File: src/rtl/memory_pkg.sv
// Shared types and helpers for the multi-read-port scratch memory.
package memory_pkg;

  typedef enum logic {
    ST_IDLE,
    ST_CLEAR
  } state_t;

  localparam int RD_FIRST = 0;
  localparam int WR_FIRST = 1;

  localparam int MERGE_W = 64;

  // Bits whose lane is enabled come from new_word, all others from old_word.
  function automatic logic [MERGE_W-1:0] lane_merge(
    input logic [MERGE_W-1:0] old_word,
    input logic [MERGE_W-1:0] new_word,
    input logic [MERGE_W-1:0] lane_en,
    input int                 lane_w
  );
    logic [MERGE_W-1:0] merged;
    merged = old_word;
    for (int b = 0; b < MERGE_W; b++) begin
      if (lane_en[6'(b / lane_w)]) merged[6'(b)] = new_word[6'(b)];
    end
    return merged;
  endfunction

endpackage

File: src/rtl/memory_clr_fsm.sv
// Clear sequencer: sweeps every word after reset or an accepted clear request.
module memory_clr_fsm
  import memory_pkg::*;
#(
  parameter int MEM_SIZE  = 6,
  parameter int ADDR_SIZE = $clog2(MEM_SIZE)
) (
  input  logic                 clk,
  input  logic                 rst,
  input  logic                 clear_req,
  output logic                 busy,
  output logic                 clr_we,
  output logic [ADDR_SIZE-1:0] clr_addr
);

  localparam logic [ADDR_SIZE-1:0] LAST = ADDR_SIZE'(MEM_SIZE - 1);

  state_t               state, next_state;
  logic [ADDR_SIZE-1:0] clr_cnt, next_cnt;
  logic                 sweep;

  always_ff @(posedge clk) begin
    if (rst) begin
      state   <= ST_CLEAR;
      clr_cnt <= '0;
    end else begin
      state   <= next_state;
      clr_cnt <= next_cnt;
    end
  end

  always_comb begin
    next_state = state;
    next_cnt   = clr_cnt;
    sweep      = 1'b0;
    unique case (state)
      ST_IDLE: begin
        if (clear_req) begin
          next_state = ST_CLEAR;
          next_cnt   = '0;
        end
      end
      ST_CLEAR: begin
        sweep = 1'b1;
        if (clr_cnt == LAST) next_state = ST_IDLE;
        else                 next_cnt   = clr_cnt + ADDR_SIZE'(1);
      end
      default: next_state = ST_IDLE;
    endcase
  end

  // Reset holds the array untouched but already reports the memory as busy.
  assign busy     = rst | (state == ST_CLEAR);
  assign clr_we   = sweep & ~rst;
  assign clr_addr = clr_cnt;

endmodule

File: src/rtl/memory_mp.sv
// Multi-read-port memory with lane-masked writes, hardware clear and out-of-range flag.
module memory_mp
  import memory_pkg::*;
#(
  parameter int                MEM_SIZE  = 6,
  parameter int                DATA_W    = 10,
  parameter int                ADDR_SIZE = $clog2(MEM_SIZE),
  parameter int                RD_PORTS  = 2,
  parameter int                LANE_W    = 5,
  parameter int                LANES     = DATA_W / LANE_W,
  parameter int                RD_MODE   = 0,
  parameter int                OUT_REG   = 0,
  parameter logic [DATA_W-1:0] CLR_VAL   = '0
) (
  input  logic                          clk,
  input  logic                          rst,
  input  logic                          write_flag,
  input  logic [ADDR_SIZE-1:0]          addr_w,
  input  logic [DATA_W-1:0]             data_in,
  input  logic [LANES-1:0]              lane_en,
  input  logic [RD_PORTS-1:0]           read_flag,
  input  logic [RD_PORTS*ADDR_SIZE-1:0] addr_r,
  output logic [RD_PORTS*DATA_W-1:0]    data_out,
  output logic [RD_PORTS-1:0]           data_valid,
  input  logic                          clear_req,
  output logic                          busy,
  output logic                          err_addr
);

  localparam logic [ADDR_SIZE:0] MEM_LIM = (ADDR_SIZE + 1)'(MEM_SIZE);

  logic [DATA_W-1:0]    mem [MEM_SIZE];
  logic                 clr_we;
  logic [ADDR_SIZE-1:0] clr_addr;
  logic                 idle, wr_req, wr_in_range, clear_accept;
  logic [ADDR_SIZE-1:0] wr_idx;
  logic [DATA_W-1:0]    wr_merged;
  logic [RD_PORTS-1:0]  rd_oor;

  memory_clr_fsm #(
    .MEM_SIZE (MEM_SIZE),
    .ADDR_SIZE(ADDR_SIZE)
  ) u_clr_fsm (
    .clk      (clk),
    .rst      (rst),
    .clear_req(clear_req),
    .busy     (busy),
    .clr_we   (clr_we),
    .clr_addr (clr_addr)
  );

  assign idle         = ~busy;
  assign wr_req       = idle & write_flag;
  assign clear_accept = idle & clear_req;
  assign wr_in_range  = {1'b0, addr_w} < MEM_LIM;
  assign wr_idx       = wr_in_range ? addr_w : '0;
  assign wr_merged    = DATA_W'(lane_merge(64'(mem[wr_idx]), 64'(data_in),
                                           64'(lane_en), LANE_W));

  // The sweep owns the write port while it runs; user writes are only taken when idle.
  always_ff @(posedge clk) begin
    if (clr_we)                    mem[clr_addr] <= CLR_VAL;
    else if (wr_req && wr_in_range) mem[wr_idx]  <= wr_merged;
  end

  always_ff @(posedge clk) begin
    if (rst)                                        err_addr <= 1'b0;
    else if ((wr_req && !wr_in_range) || |rd_oor)   err_addr <= 1'b1;
    else if (clear_accept)                          err_addr <= 1'b0;
  end

  for (genvar p = 0; p < RD_PORTS; p++) begin : g_rd
    logic [ADDR_SIZE-1:0] ra, ra_idx;
    logic                 rd_req, rd_in_range, hit, s1_valid;
    logic [DATA_W-1:0]    rd_word, s1_data;

    assign ra          = addr_r[p*ADDR_SIZE +: ADDR_SIZE];
    assign rd_req      = idle & read_flag[p];
    assign rd_in_range = {1'b0, ra} < MEM_LIM;
    assign ra_idx      = rd_in_range ? ra : '0;
    assign rd_oor[p]   = rd_req & ~rd_in_range;
    assign hit         = (RD_MODE == WR_FIRST) && wr_req && wr_in_range && (addr_w == ra);

    // Write-first forwards the merged word; read-first sees the array before the write lands.
    always_comb begin
      rd_word = '0;
      if (rd_in_range) rd_word = hit ? wr_merged : mem[ra_idx];
    end

    always_ff @(posedge clk) begin
      if (rst) begin
        s1_valid <= 1'b0;
        s1_data  <= '0;
      end else begin
        s1_valid <= rd_req;
        if (rd_req) s1_data <= rd_word;
      end
    end

    if (OUT_REG != 0) begin : g_oreg
      logic              s2_valid;
      logic [DATA_W-1:0] s2_data;

      always_ff @(posedge clk) begin
        if (rst) begin
          s2_valid <= 1'b0;
          s2_data  <= '0;
        end else begin
          s2_valid <= s1_valid;
          if (s1_valid) s2_data <= s1_data;
        end
      end

      assign data_out[p*DATA_W +: DATA_W] = s2_data;
      assign data_valid[p]                = s2_valid;
    end else begin : g_direct
      assign data_out[p*DATA_W +: DATA_W] = s1_data;
      assign data_valid[p]                = s1_valid;
    end
  end

endmodule

File: config.mk
export PLATFORM = asap7
export DESIGN_NAME = memory_mp
export DESIGN_NICKNAME = d
export VERILOG_FILES = /design/src/rtl/memory_pkg.sv /design/src/rtl/memory_clr_fsm.sv /design/src/rtl/memory_mp.sv
export SDC_FILE = /design/constraint.sdc
export NUM_CORES = 1
export LEC_CHECK = 0
export ABC_AREA = 1
export BUFFER_PORTS_ARGS = -buffer_cell BUFx3_ASAP7_75t_R
export CORE_UTILIZATION = 30
export CORNER = BC
export DETAILED_ROUTE_END_ITERATION = 10
export GPL_TIMING_DRIVEN = 1
export PLACE_DENSITY = 0.45
export SYNTH_ARGS = -nofsm -noshare
export SYNTH_HDL_FRONTEND = slang
export SYNTH_SLANG_ARGS = --single-unit
File: constraint.sdc
# times in ps, capacitances in fF
create_clock -name clk -period 302 [get_ports clk]
set_clock_uncertainty 15 [all_clocks]
set_input_delay 30.2 -clock clk [delete_from_list [all_inputs] [get_ports clk]]
set_output_delay 30.2 -clock clk [all_outputs]
set_load 5 [all_outputs]
; ---- Yosys cells after proc, flatten, opt, wreduce, memory -nomap -nowiden
; Memory sizes are Yosys's and may differ from the RTL's.
; Index checks and enable logic that the tools add are counted.
[word_totals]
reg_bits = 27
ram_bits = 60
inputBits = 27
out_inout_bits = 24
word_cells = 72
mem_count = 1
[mem_list]
columns = memory, words, word_bits, read_ports, rd_clocked_by_memory_dff, wr, line_no
row1 = mem, 6, 10, 2, 0, 1, memory_mp.sv:32  ; logic [DATA_W-1:0] mem [MEM_SIZE];
[classes]
addsub = 1
n_lt_le_gt_ge = 3
n_eq_ne = 5
muxes = 32
bitwise = 13
n_reduce_logical = 10
[ops]
columns = op, n
row1 = $mux 10, 3
row2 = $mux 1, 20
row3 = $mux 3, 6
row4 = $reduce_or 10->1, 1
row5 = $lt 3x3->1 const B, 3
row6 = $and 1x1->1, 7
row7 = $pmux 3 s2, 1
row8 = $reduce_and 2->1, 3
row9 = $not 1->1, 5
row10 = $ne 2x2->1 const B, 2
row11 = $add 3x1->3 const B, 1
row12 = $eq 3x3->1 const B, 1
row13 = $logic_and 1x1->1, 2
row14 = $mux 2, 1
row15 = $ne 1x1->1 const B, 2
row16 = $pmux 1 s2, 1
row17 = $reduce_bool 2->1, 1
row18 = $reduce_or 2->1, 1
row19 = $logic_not 1->1, 1
row20 = $logic_or 1x1->1, 1
row21 = $or 1x1->1, 1

; ---- Depth between registers and ports, before layout
; Gate-level depths: netlist of the first run.
[logic_depth]
word_depth = 10
ltp_mapped = 11
ltp_nobuf = 10

; ---- By module
; A second synthesis of the first run with hierarchy kept.
[hier_totals]
hier_cells = 721
hier_area_um2 = 86.853
[by_module_without_submodules]
columns = mod, instances, cells_per_inst, area_each_um2, seq_area_each_um2
row1 = memory_mp, 1, 692, 83.193, 24.203
row2 = memory_clr_fsm, 1, 29, 3.660, 1.166

; ---- Least setup slack after synthesis of the first run
; Ideal clock, no wire load.
[synth_timing]
path_kind = input to register
start = in rst
end = mem mem[0][0]
setup_ps = 15.2
arrival_ps = 226.1
t_required_ps = 271.8
slack_ps = 45.7
stages = 10
path_buffers = 1
cell_sequence = BUFx4f INVx2 NAND3x1 AOI211x1 NAND2x1 NAND2x2 NOR2x2 NAND2x2 OAI21x1 NAND2x1
[synth_via]
elab_chain_cells = 10
elab_cells_between_ends = 17
classes_between = 8 x mux / 5 x bitwise / 4 x reduce/logical
[synth_rtl]
columns = item, line_no
row1 = from (decl), memory_mp.sv:16  ; input logic rst,
row2 = $or 1x1->1, memory_clr_fsm.sv:53  ; assign busy = rst | (state == ST_CLEAR);
row3 = $not 1->1, memory_mp.sv:52  ; assign idle = ~busy;
row4 = $and 1x1->1, memory_mp.sv:53  ; assign wr_req = idle & write_flag;
row5 = $logic_and 1x1->1, memory_mp.sv:63  ; else if (wr_req && wr_in_range) mem[wr_idx] <= wr_merged;
row6 = $mux 1, memory_mp.sv:63
row7 = $mux 1, memory_mp.sv:62  ; if (clr_we) mem[clr_addr] <= CLR_VAL;
row8 = $mux 1 (not written as such), memory_mp.sv:63
row9 = $reduce_and 2->1 (no line), --
row10 = $reduce_or 10->1 (no line), --
row11 = "$mux 10 (no line), or another cell as far along", --
row12 = to (decl), memory_mp.sv:32
; Parallel ways exist; a longest one is shown, timed or not.

; ---- Worst setup path in the final report of the first run
[layout_timing]
start = reg u_clr_fsm.state
end = mem mem[0][5]
[layout_via]
elab_chain_cells = 10
elab_cells_between_ends = 17
classes_between = 9 x mux / 4 x bitwise / 4 x reduce/logical
[layout_rtl]
columns = item, line_no
row1 = from (decl), memory_clr_fsm.sv:18  ; state_t state, next_state;
row2 = from (signal assigned), memory_clr_fsm.sv:27  ; state <= next_state;
row3 = $or 1x1->1, memory_clr_fsm.sv:53
row4 = $not 1->1, memory_mp.sv:52
row5 = $and 1x1->1, memory_mp.sv:53
row6 = $logic_and 1x1->1, memory_mp.sv:63
row7 = $mux 1, memory_mp.sv:63
row8 = $mux 1, memory_mp.sv:62
row9 = $mux 1 (not written as such), memory_mp.sv:63
row10 = $reduce_and 2->1 (no line), --
row11 = $reduce_or 10->1 (no line), --
row12 = "$mux 10 (no line), or another cell as far along", --
; Parallel ways exist; a longest one is shown, timed or not.

==> flow_summary.ini, run 1 <==
[run_status]
status = complete, no violations

[synth]
synth-seq-area-share = 0.2946
ys_top_cells_by_count = 115 x NAND2x1, 112 x INVx1, 87 x DFFHQNx1, 86 x AO21x1, 75 x OAI21x1
synthCells = 724
ys_types = 21
ys_ff_latch = 87
synthTopCellsByArea = DFFHQNx1 29%, NAND2x1 12%, NAND3x1 12%, OAI21x1 10%, AO21x1 8.7%
avgSynthCellArea_um2 = 0.1190
synthArstFlopShare = 0
synth_top_area_frac = 0.2946
yosys.area.top_type = DFFHQNx1
synth.most_common_cell = NAND2x1
synthFlopType = DFFHQNx1
yosys_warnings = 1
syn_area_um2 = 86.12
syn_nets = 751

[sta]
relSlewSlack = 0.6298
fin_tns_setup_ps = 0
worst_pin_slew_ps = 118.5
fmax_mhz = 3585
rsz0062_at_grt = false
hold_viol_final = 0
setup_viol = 0
holdWs_ps = 0.7298
slew_violations = 0
finalCritPeriodShare = 0.9236
fin_crit_ps = 278.9

[cells_and_area]
utilization = 0.3395
area.growth.synth_to_final_pct = 11.53
fill_cells = 1360
drive_gt1_frac = 0.2262
fin_area_um2 = 96.05
diodes = 0
layout.nets = 800

[critical_path]
crit_arrival_ps = 305
ff2ff_path_depth = 8
path_class = reg -> reg
worst-path-max-fanout = 10
cp_slowest_stage_delay_ps = 56
critPathLaunchType = flip-flop
crit_chain = NAND3x1 -> AOI211x1 -> NAND2x1 -> NAND2x2 -> NOR2x2 -> NAND2x2 -> OAI21x1 -> NAND2x1
cp.required_ps = 328
cp-end-kind = flip-flop
crit_path_top_delay_cell = DFFHQNx1

[floorplan]
dieArea_um2 = 358.8
die_w_um = 18.94
start_util = 0.3044
std_cell_rows = 62
die_y_um = 18.94
core-area_um2 = 282.9
ios = 51

[clocking]
cts-root-buf = BUFx4
clk_pin_slew_ps = 25
htreeDepth = 3
cts_tree = built
numCtsBuffers = 9
cts-root-to-sink-buffers = 2
postCtsSetupBuffers = 0
cts_sinks = 87
clk-insertion-delay-late_ps = 50

[power_and_ir_drop]
powerDensity_nw_per_um2 = 11320
p_sw_mw = 0.3591
clockPowerShare = 0.352
power.leakage_nw = 62.20
ir_drop_mv = 2.368
seq_power_share = 0.413
combPwrFrac = 0.235
swShare = 0.3301
internal_power_mw = 0.7285

[flow_run]
maxCapViolations = 0

[place]
post_dp_cell_area_um2 = 92.77
port_buffers = 50
dp_hpwl_mm = 1.674
gp_congestion = 0.5799

[detailed_routing]
vias = 6296
drc = 0
drt_wl_total_mm = 2.193
final_antenna_net_count = 0
routedWlPerCell_um = 2.431
via_per_inst = 6.980
first_pass_iters = 4
drtIter0Drc = 171

[worst_hold_path]
hold_depth = 4
hold_path_class = in -> reg

[grt]
first_global_vias = 5837
overflow = 0
grt_util_all_layers = 0.07556
grt_max_degree = 31
grt_pass1_wl_mm = 3.364
==> what timing repair did <==
action / in CTS / in global routing
resized for setup: 0 / 0
endpoints found under the hold margin: 24 / 0
hold buffers: 10 / 0
==> worst max-delay path, delay by kind of cell (launching register included) <==
family | cells | cell delay (ps)
flip-flops | 1 | 56
AO/OA/AOI/OAI | 2 | 55
AND/OR/NAND/NOR | 6 | 135
==> cell type report <==
type / instances / area [um2] / area share
Timing Repair Buffer: 77 / 6.648 / 0.06922
Inverter: 113 / 4.957 / 0.05161
Tap cell: 124 / 3.616 / 0.03764
Clock inverter: 3 / 0.2916 / 0.003036
Sequential cell: 87 / 25.37 / 0.2641
Clock buffer: 13 / 2.260 / 0.02353
Multi-Input combinational cell: 485 / 52.91 / 0.5509
==> through the flow <==
stage	instances	total power, mW	setup WS, ps
2_1_floorplan	724	0.6745	45.72
3_3_place_gp	876	0.7201	17.51
3_5_place_dp	876	0.7209	15.38
4_1_cts	902	1.092	25.16
5_1_grt	902	1.115	11.61
6_report	902	1.088	23.06
==> state kept, by name, summed over array words and instances, names as in the netlist <==
register,count
u_clr_fsm.state,1
g_rd.s1_data,20
mem,60
u_clr_fsm.clr_addr,3
err_addr,1
g_rd.s1_valid,2
==> per-layer routing <==
layer	wire length, um	GRT usage	vias up
M7	0	0	-
M4	140	0.01861	37
M5	42	0.01686	0
M2	988	0.1884	3515
M3	1022	0.1444	273
M6	0	0	0
M1	-	-	2471
==> layout by cell type, fill, tap and decap left out, types with 4 or more instances in the layout <==
cell type / n
NAND2x1: 115
NAND2x2: 9
AO21x1: 86
BUFx3: 66
NOR3x2: 6
AND3x1: 18
OAI21x1: 75
INVx1: 112
OA21x2: 36
NOR2x1: 11
AO32x1: 16
DFFHQNx1: 87
AOI21x1: 17
AND2x2: 26
BUFx2: 10
NOR2x2: 4
BUFx4: 9
NAND3x1: 62
==> power by group through the flow <==
stage | sequential [mW] | clock, mW | combinational (mW)
final | 0.449 | 0.383 | 0.255
after global routing | 0.450 | 0.399 | 0.266
after CTS | 0.449 | 0.386 | 0.257
after detailed placement | 0.467 | 0 | 0.254
after global placement | 0.468 | 0 | 0.253
after floorplan | 0.466 | 0 | 0.208
==> cells by family after synthesis <==
group	Yosys count	share of synthesized area
AO/OA/AOI/OAI	233	0.2820
flip-flops	87	0.2946
XOR/XNOR	1	0.001862
buffers and inverters	152	0.09108
AND/OR/NAND/NOR	251	0.3305
==> final timing paths <==
path	start	endpoint	slack (ps)
setup / recovery	u_clr_fsm.state$_SDFF_PP1_	mem[0][5]$_DFFE_PP_	23
hold / removal	addr_r[4]	g_rd[1].s1_data[3]$_SDFFE_PP0P_	0.7
hold reg to reg	mem[0][7]$_DFFE_PP_	mem[0][7]$_DFFE_PP_	30
setup reg to reg	u_clr_fsm.state$_SDFF_PP1_	mem[0][5]$_DFFE_PP_	23
No activity file was read; power rests on OpenSTA's default activity.
==> inputs of run 2 (changes only) <==
Settings changed: CORE_ASPECT_RATIO set to 2, HOLD_SLACK_MARGIN set to 10.0.
==> run 2 against run 1 <==
Compared with the run above: critical path depth is the same; count of clock-buffer cells in the layout grew 1; non-clock buffer count grew 1.
==> flow_summary.ini, run 2 (synthesized netlist as in run 1, its figures left out) <==
[run_status]
status = complete, no violations

[floorplan]
dieArea_um2 = 362.9
std_cell_rows = 88
core-area_um2 = 283.6
start_util = 0.3037
die_w_um = 13.98
die_y_um = 25.96
ios = 51

[place]
gp_congestion = 0.5440
port_buffers = 50
placedCellCount = 925
post_dp_cell_area_um2 = 94.14
dp_hpwl_mm = 1.808

[detailed_routing]
drt_wl_total_mm = 2.209
vias = 6103
via_per_inst = 6.397
drc = 0
first_pass_iters = 3
final_antenna_net_count = 0
drtIter0Drc = 45
routedWlPerCell_um = 2.316

[clocking]
ctsHoldBuffers = 14
htreeDepth = 3
numCtsBuffers = 9
cts.repair.resized = 0
cts-root-to-sink-buffers = 2
clk-insertion-delay-late_ps = 44
postCtsSetupBuffers = 0
cts-root-buf = BUFx8
cts_tree = built
clk_pin_slew_ps = 13
cts_sinks = 87

[sta]
relSlewSlack = 0.6155
setup_viol = 0
fin_crit_ps = 289.8
finalCritPeriodShare = 0.9597
fmax_mhz = 3450
fin_tns_setup_ps = 0
slew_violations = 0
hold_viol_final = 0
worst_pin_slew_ps = 123.0
rsz0062_at_grt = false

[cells_and_area]
mostFrequentLayoutCells = 115 x NAND2x1, 112 x INVx1, 87 x DFFHQNx1, 86 x AO21x1, 75 x OAI21x1
largest_reg_flops = 60
area.growth.synth_to_final_pct = 13.54
fin_area_um2 = 97.79
drive_gt1_frac = 0.2262
diodes = 0
final_common_cell = NAND2x1
layoutNonFillerInstCount = 954
regMostFlops = mem
layout.nets = 801

[critical_path]
path_buf_inv = 3
cp-end-kind = flip-flop
crit_chain = INVx1 -> NOR2x1 -> NAND3x1 -> OA21x2 -> INVx1 -> BUFx6f -> NAND3x1 -> NAND2x1
path_class = reg -> reg
crit_arrival_ps = 316
crit_path_top_delay_cell = DFFHQNx1
critPathLaunchType = flip-flop
path_delay_family = simple AND/OR/NAND/NOR gates
worst-path-max-fanout = 30
cp.required_ps = 329
cp_slowest_stage_delay_ps = 57
rrSetupSlack_ps = 12

[power_and_ir_drop]
seq_power_share = 0.416
clockPowerShare = 0.352
internal_power_mw = 0.7440
swShare = 0.3177
p_sw_mw = 0.3464
power.leakage_nw = 62.38
combPwrFrac = 0.233
ir_drop_mv = 2.605
powerDensity_nw_per_um2 = 11150

[grt]
overflow = 0
grt_util_all_layers = 0.07625
grt_max_degree = 31
grt_pass1_wl_mm = 3.315
first_global_vias = 5763

[flow_run]
maxCapViolations = 0

[worst_hold_path]
hold_path_class = in -> reg
run 2: cell count changes in the layout (fill, tap and decap cells not counted):
cell    delta
BUFx4      -9
BUFx8      +9
BUFx2      +5
BUFx3      -5
BUFx4f     +2
BUFx6f     +2
BUFx12     -1
BUFx24     -1
INVx5      -1
INVx6      -1
run 2: cell type report:
cell class | count | area (um2)
timing repair buffer | 78 | 6.794
sequential | 87 | 25.37
clock inverter | 1 | 0.07290
fill | 1406 | 185.8
multi-input combinational | 485 | 52.91
tap | 176 | 5.132
clock buffer | 14 | 2.552
inverter | 113 | 4.957
run 2: layer usage:
metal,track usage,vias to the layer above,wire length [um]
M7,0,-,0
M6,0,0,0
M5,0.02067,0,47
M4,0.01856,26,102
M3,0.1861,224,1304
M2,0.1377,3383,755
M1,-,2470,-
run 2: worst paths after layout:
path	from	to	cells after the start
min	addr_r[4]	g_rd[1].s1_data[8]$_SDFFE_PP0P_	4
min reg2reg	mem[0][0]$_DFFE_PP_	mem[0][0]$_DFFE_PP_	3
max reg2reg	u_clr_fsm.state$_SDFF_PP1_	mem[4][4]$_DFFE_PP_	8
max	u_clr_fsm.state$_SDFF_PP1_	mem[4][4]$_DFFE_PP_	8
run 2: stage by stage:
step | util | worst slack [ps] | hold WS, ps | total power, mW
5_1_grt | 0.3449 | 3.904 | 11.81 | 1.119
4_1_cts | 0.3449 | 20.34 | 10.02 | 1.098
2_1_floorplan | - | 45.72 | 24.84 | 0.6745
3_5_place_dp | 0.3320 | 14.94 | 29.79 | 0.7187
3_3_place_gp | 0.3320 | 18.06 | 29.41 | 0.7173
6_report | 0.3449 | 12.17 | 11.76 | 1.090
run 2: power by group through the flow:
stage	Clock, mW	Combinational (mW)	Sequential (mW)
CTS	0.390	0.255	0.453
floorplan	0	0.208	0.466
finish	0.384	0.254	0.453
global route	0.402	0.264	0.453
detailed placement	0	0.251	0.468
global placement	0	0.250	0.467
run 2: tightest hold or removal path, stage by stage:
cell	delay, ps
BUFx3	11
NOR2x1	18
OAI21x1	15
AOI21x1	6
==> inputs of run 3 (changes only) <==
Settings changed: MAX_ROUTING_LAYER set to M5.
==> run 3 against run 2 <==
Compared with the run above: clock power increased by 9.4%; via count decreased by 1.1%; combinational power about the same; largest cell class unchanged; design area increased by 0.66%; cell count increased by 0.63%.
==> flow_summary.ini, run 3 (synthesized netlist as in run 1, its figures left out) <==
[run_status]
status = complete, no violations

[clocking]
clk_pin_slew_ps = 15
postCtsSetupBuffers = 0
cts.repair.resized = 0
htreeDepth = 3
cts-root-to-sink-buffers = 2
cts_tree = built
cts-root-buf = BUFx8
cts_sinks = 87
clk-insertion-delay-late_ps = 44
numCtsBuffers = 9

[critical_path]
rrSetupSlack_ps = 20
critPathLaunch = u_clr_fsm.state$_SDFF_PP1_
cp-end-kind = flip-flop
r2r-start = u_clr_fsm.state$_SDFF_PP1_
crit_arrival_ps = 301
path_class = reg -> reg
worst-path-max-fanout = 10
critPathLaunchType = flip-flop
cp.required_ps = 321

[grt]
grt_max_degree = 31
grt_util_all_layers = 0.1006
overflow = 0
grt_pass1_wl_mm = 3.363
first_global_vias = 5881

[detailed_routing]
via_per_inst = 6.290
drtIter0Drc = 50
drt_wl_total_mm = 2.223
first_pass_iters = 3
wl_m2_um = 755
routedWlPerCell_um = 2.316
vias = 6038
final_antenna_net_count = 0
wl_m3_mm = 1.302
drc = 0
m4_length_um = 99

[place]
gp_congestion = 0.5661
place_ws_ps = 20.09
dp_hpwl_mm = 1.829
port_buffers = 50

[sta]
fin_crit_ps = 282.4
rsz0062_at_grt = false
setup_viol = 0
hold_viol_final = 0
relSlewSlack = 0.6010
worst_pin_slew_ps = 127.7
slew_violations = 0
fin_tns_setup_ps = 0
finalCritPeriodShare = 0.9350
fmax_mhz = 3541
setup_slack_ps = 19.63

[cells_and_area]
largest_reg_flops = 60
area.growth.synth_to_final_pct = 14.29
regMostFlops = mem
utilization = 0.3471
fill_cells = 1399
mostFrequentLayoutCells = 115 x NAND2x1, 112 x INVx1, 87 x DFFHQNx1, 86 x AO21x1, 75 x OAI21x1
layout.nets = 806
drive_gt1_frac = 0.2321
final_common_cell = NAND2x1
diodes = 0

[floorplan]
ios = 51
die_w_um = 13.98
start_util = 0.3037
die_y_um = 25.96
std_cell_rows = 88
dieArea_um2 = 362.9
core-area_um2 = 283.6

[power_and_ir_drop]
ir_drop_mv = 3.075
power.leakage_nw = 62.98
powerDensity_nw_per_um2 = 11450

[worst_hold_path]
hold_path_class = in -> reg
worstHoldStart = addr_r[1]

[flow_run]
maxCapViolations = 0
[run 3: cell count changes in the layout (fill, tap and decap cells not counted), sizes merged]
cell,before,now
INV,114,116
BUF,92,96
[run 3: timing repair]
item                                   4_1_cts  5_1_grt
hold buffers                                17        0
endpoints found under the hold margin       26        0
setup endpoints to repair                    0        0
[run 3: metrics by stage]
| stage | std cells | power [mW] | instance area (um2) | hold slack, ps |
|---|---|---|---|---|
| floorplan | 724 | 0.6745 | 86.12 | 24.84 |
| global route | 960 | 1.157 | 98.43 | 12.18 |
| global placement | 927 | 0.7181 | 94.26 | 29.69 |
| detailed placement | 927 | 0.7196 | 94.26 | 30.06 |
| finish | 960 | 1.127 | 98.43 | 14.13 |
| CTS | 960 | 1.137 | 98.43 | 11.43 |
[run 3: where the power goes]
part	internal [mW]	total (mW)	switching [mW]	leakage (nW)
logic	0.0756	0.255	0.179	46.0
registers	0.446	0.453	0.00622	14.3
clock network	0.240	0.420	0.180	2.65
[run 3: routing by layer]
layer | global-route usage | part of all wire | vias to the layer above
M1 | - | - | 2481
M2 | 0.1407 | 0.34 | 3335
M3 | 0.1861 | 0.59 | 190
M4 | 0.01801 | 0.045 | 32
M5 | 0.02357 | 0.029 | 0
M6 | - | 0 | 0
M7 | - | 0 | -
[run 3: path summary, 6_finish.rpt]
path	end	depth (start not counted)
worst max-delay path	mem[2][5]$_DFFE_PP_	8
worst min-delay path	g_rd[0].s1_data[7]$_SDFFE_PP0P_	4
worst max register to register	mem[2][5]$_DFFE_PP_	8
worst min register to register	mem[5][1]$_DFFE_PP_	3
[run 3: worst max-delay path, stage by stage (launching register included)]
cell	delay [ps]
DFFHQNx1	59
NAND3x1	20
AOI211x1	45
NAND2x1	18
NAND2x2	33
NOR2x2	20
NAND2x2	28
OAI21x1	13
NAND2x1	13
[run 3: area by class of cell]
| class | instances | area [um2] | area share |
|---|---|---|---|
| sequential | 87 | 25.37 | 0.2577 |
| inverter | 113 | 4.957 | 0.05036 |
| clock inverter | 3 | 0.3353 | 0.003407 |
| timing repair buffer | 83 | 7.130 | 0.07243 |
| clock buffer | 13 | 2.595 | 0.02637 |
| multi-input combinational | 485 | 52.91 | 0.5375 |
| tap | 176 | 5.132 | 0.05214 |
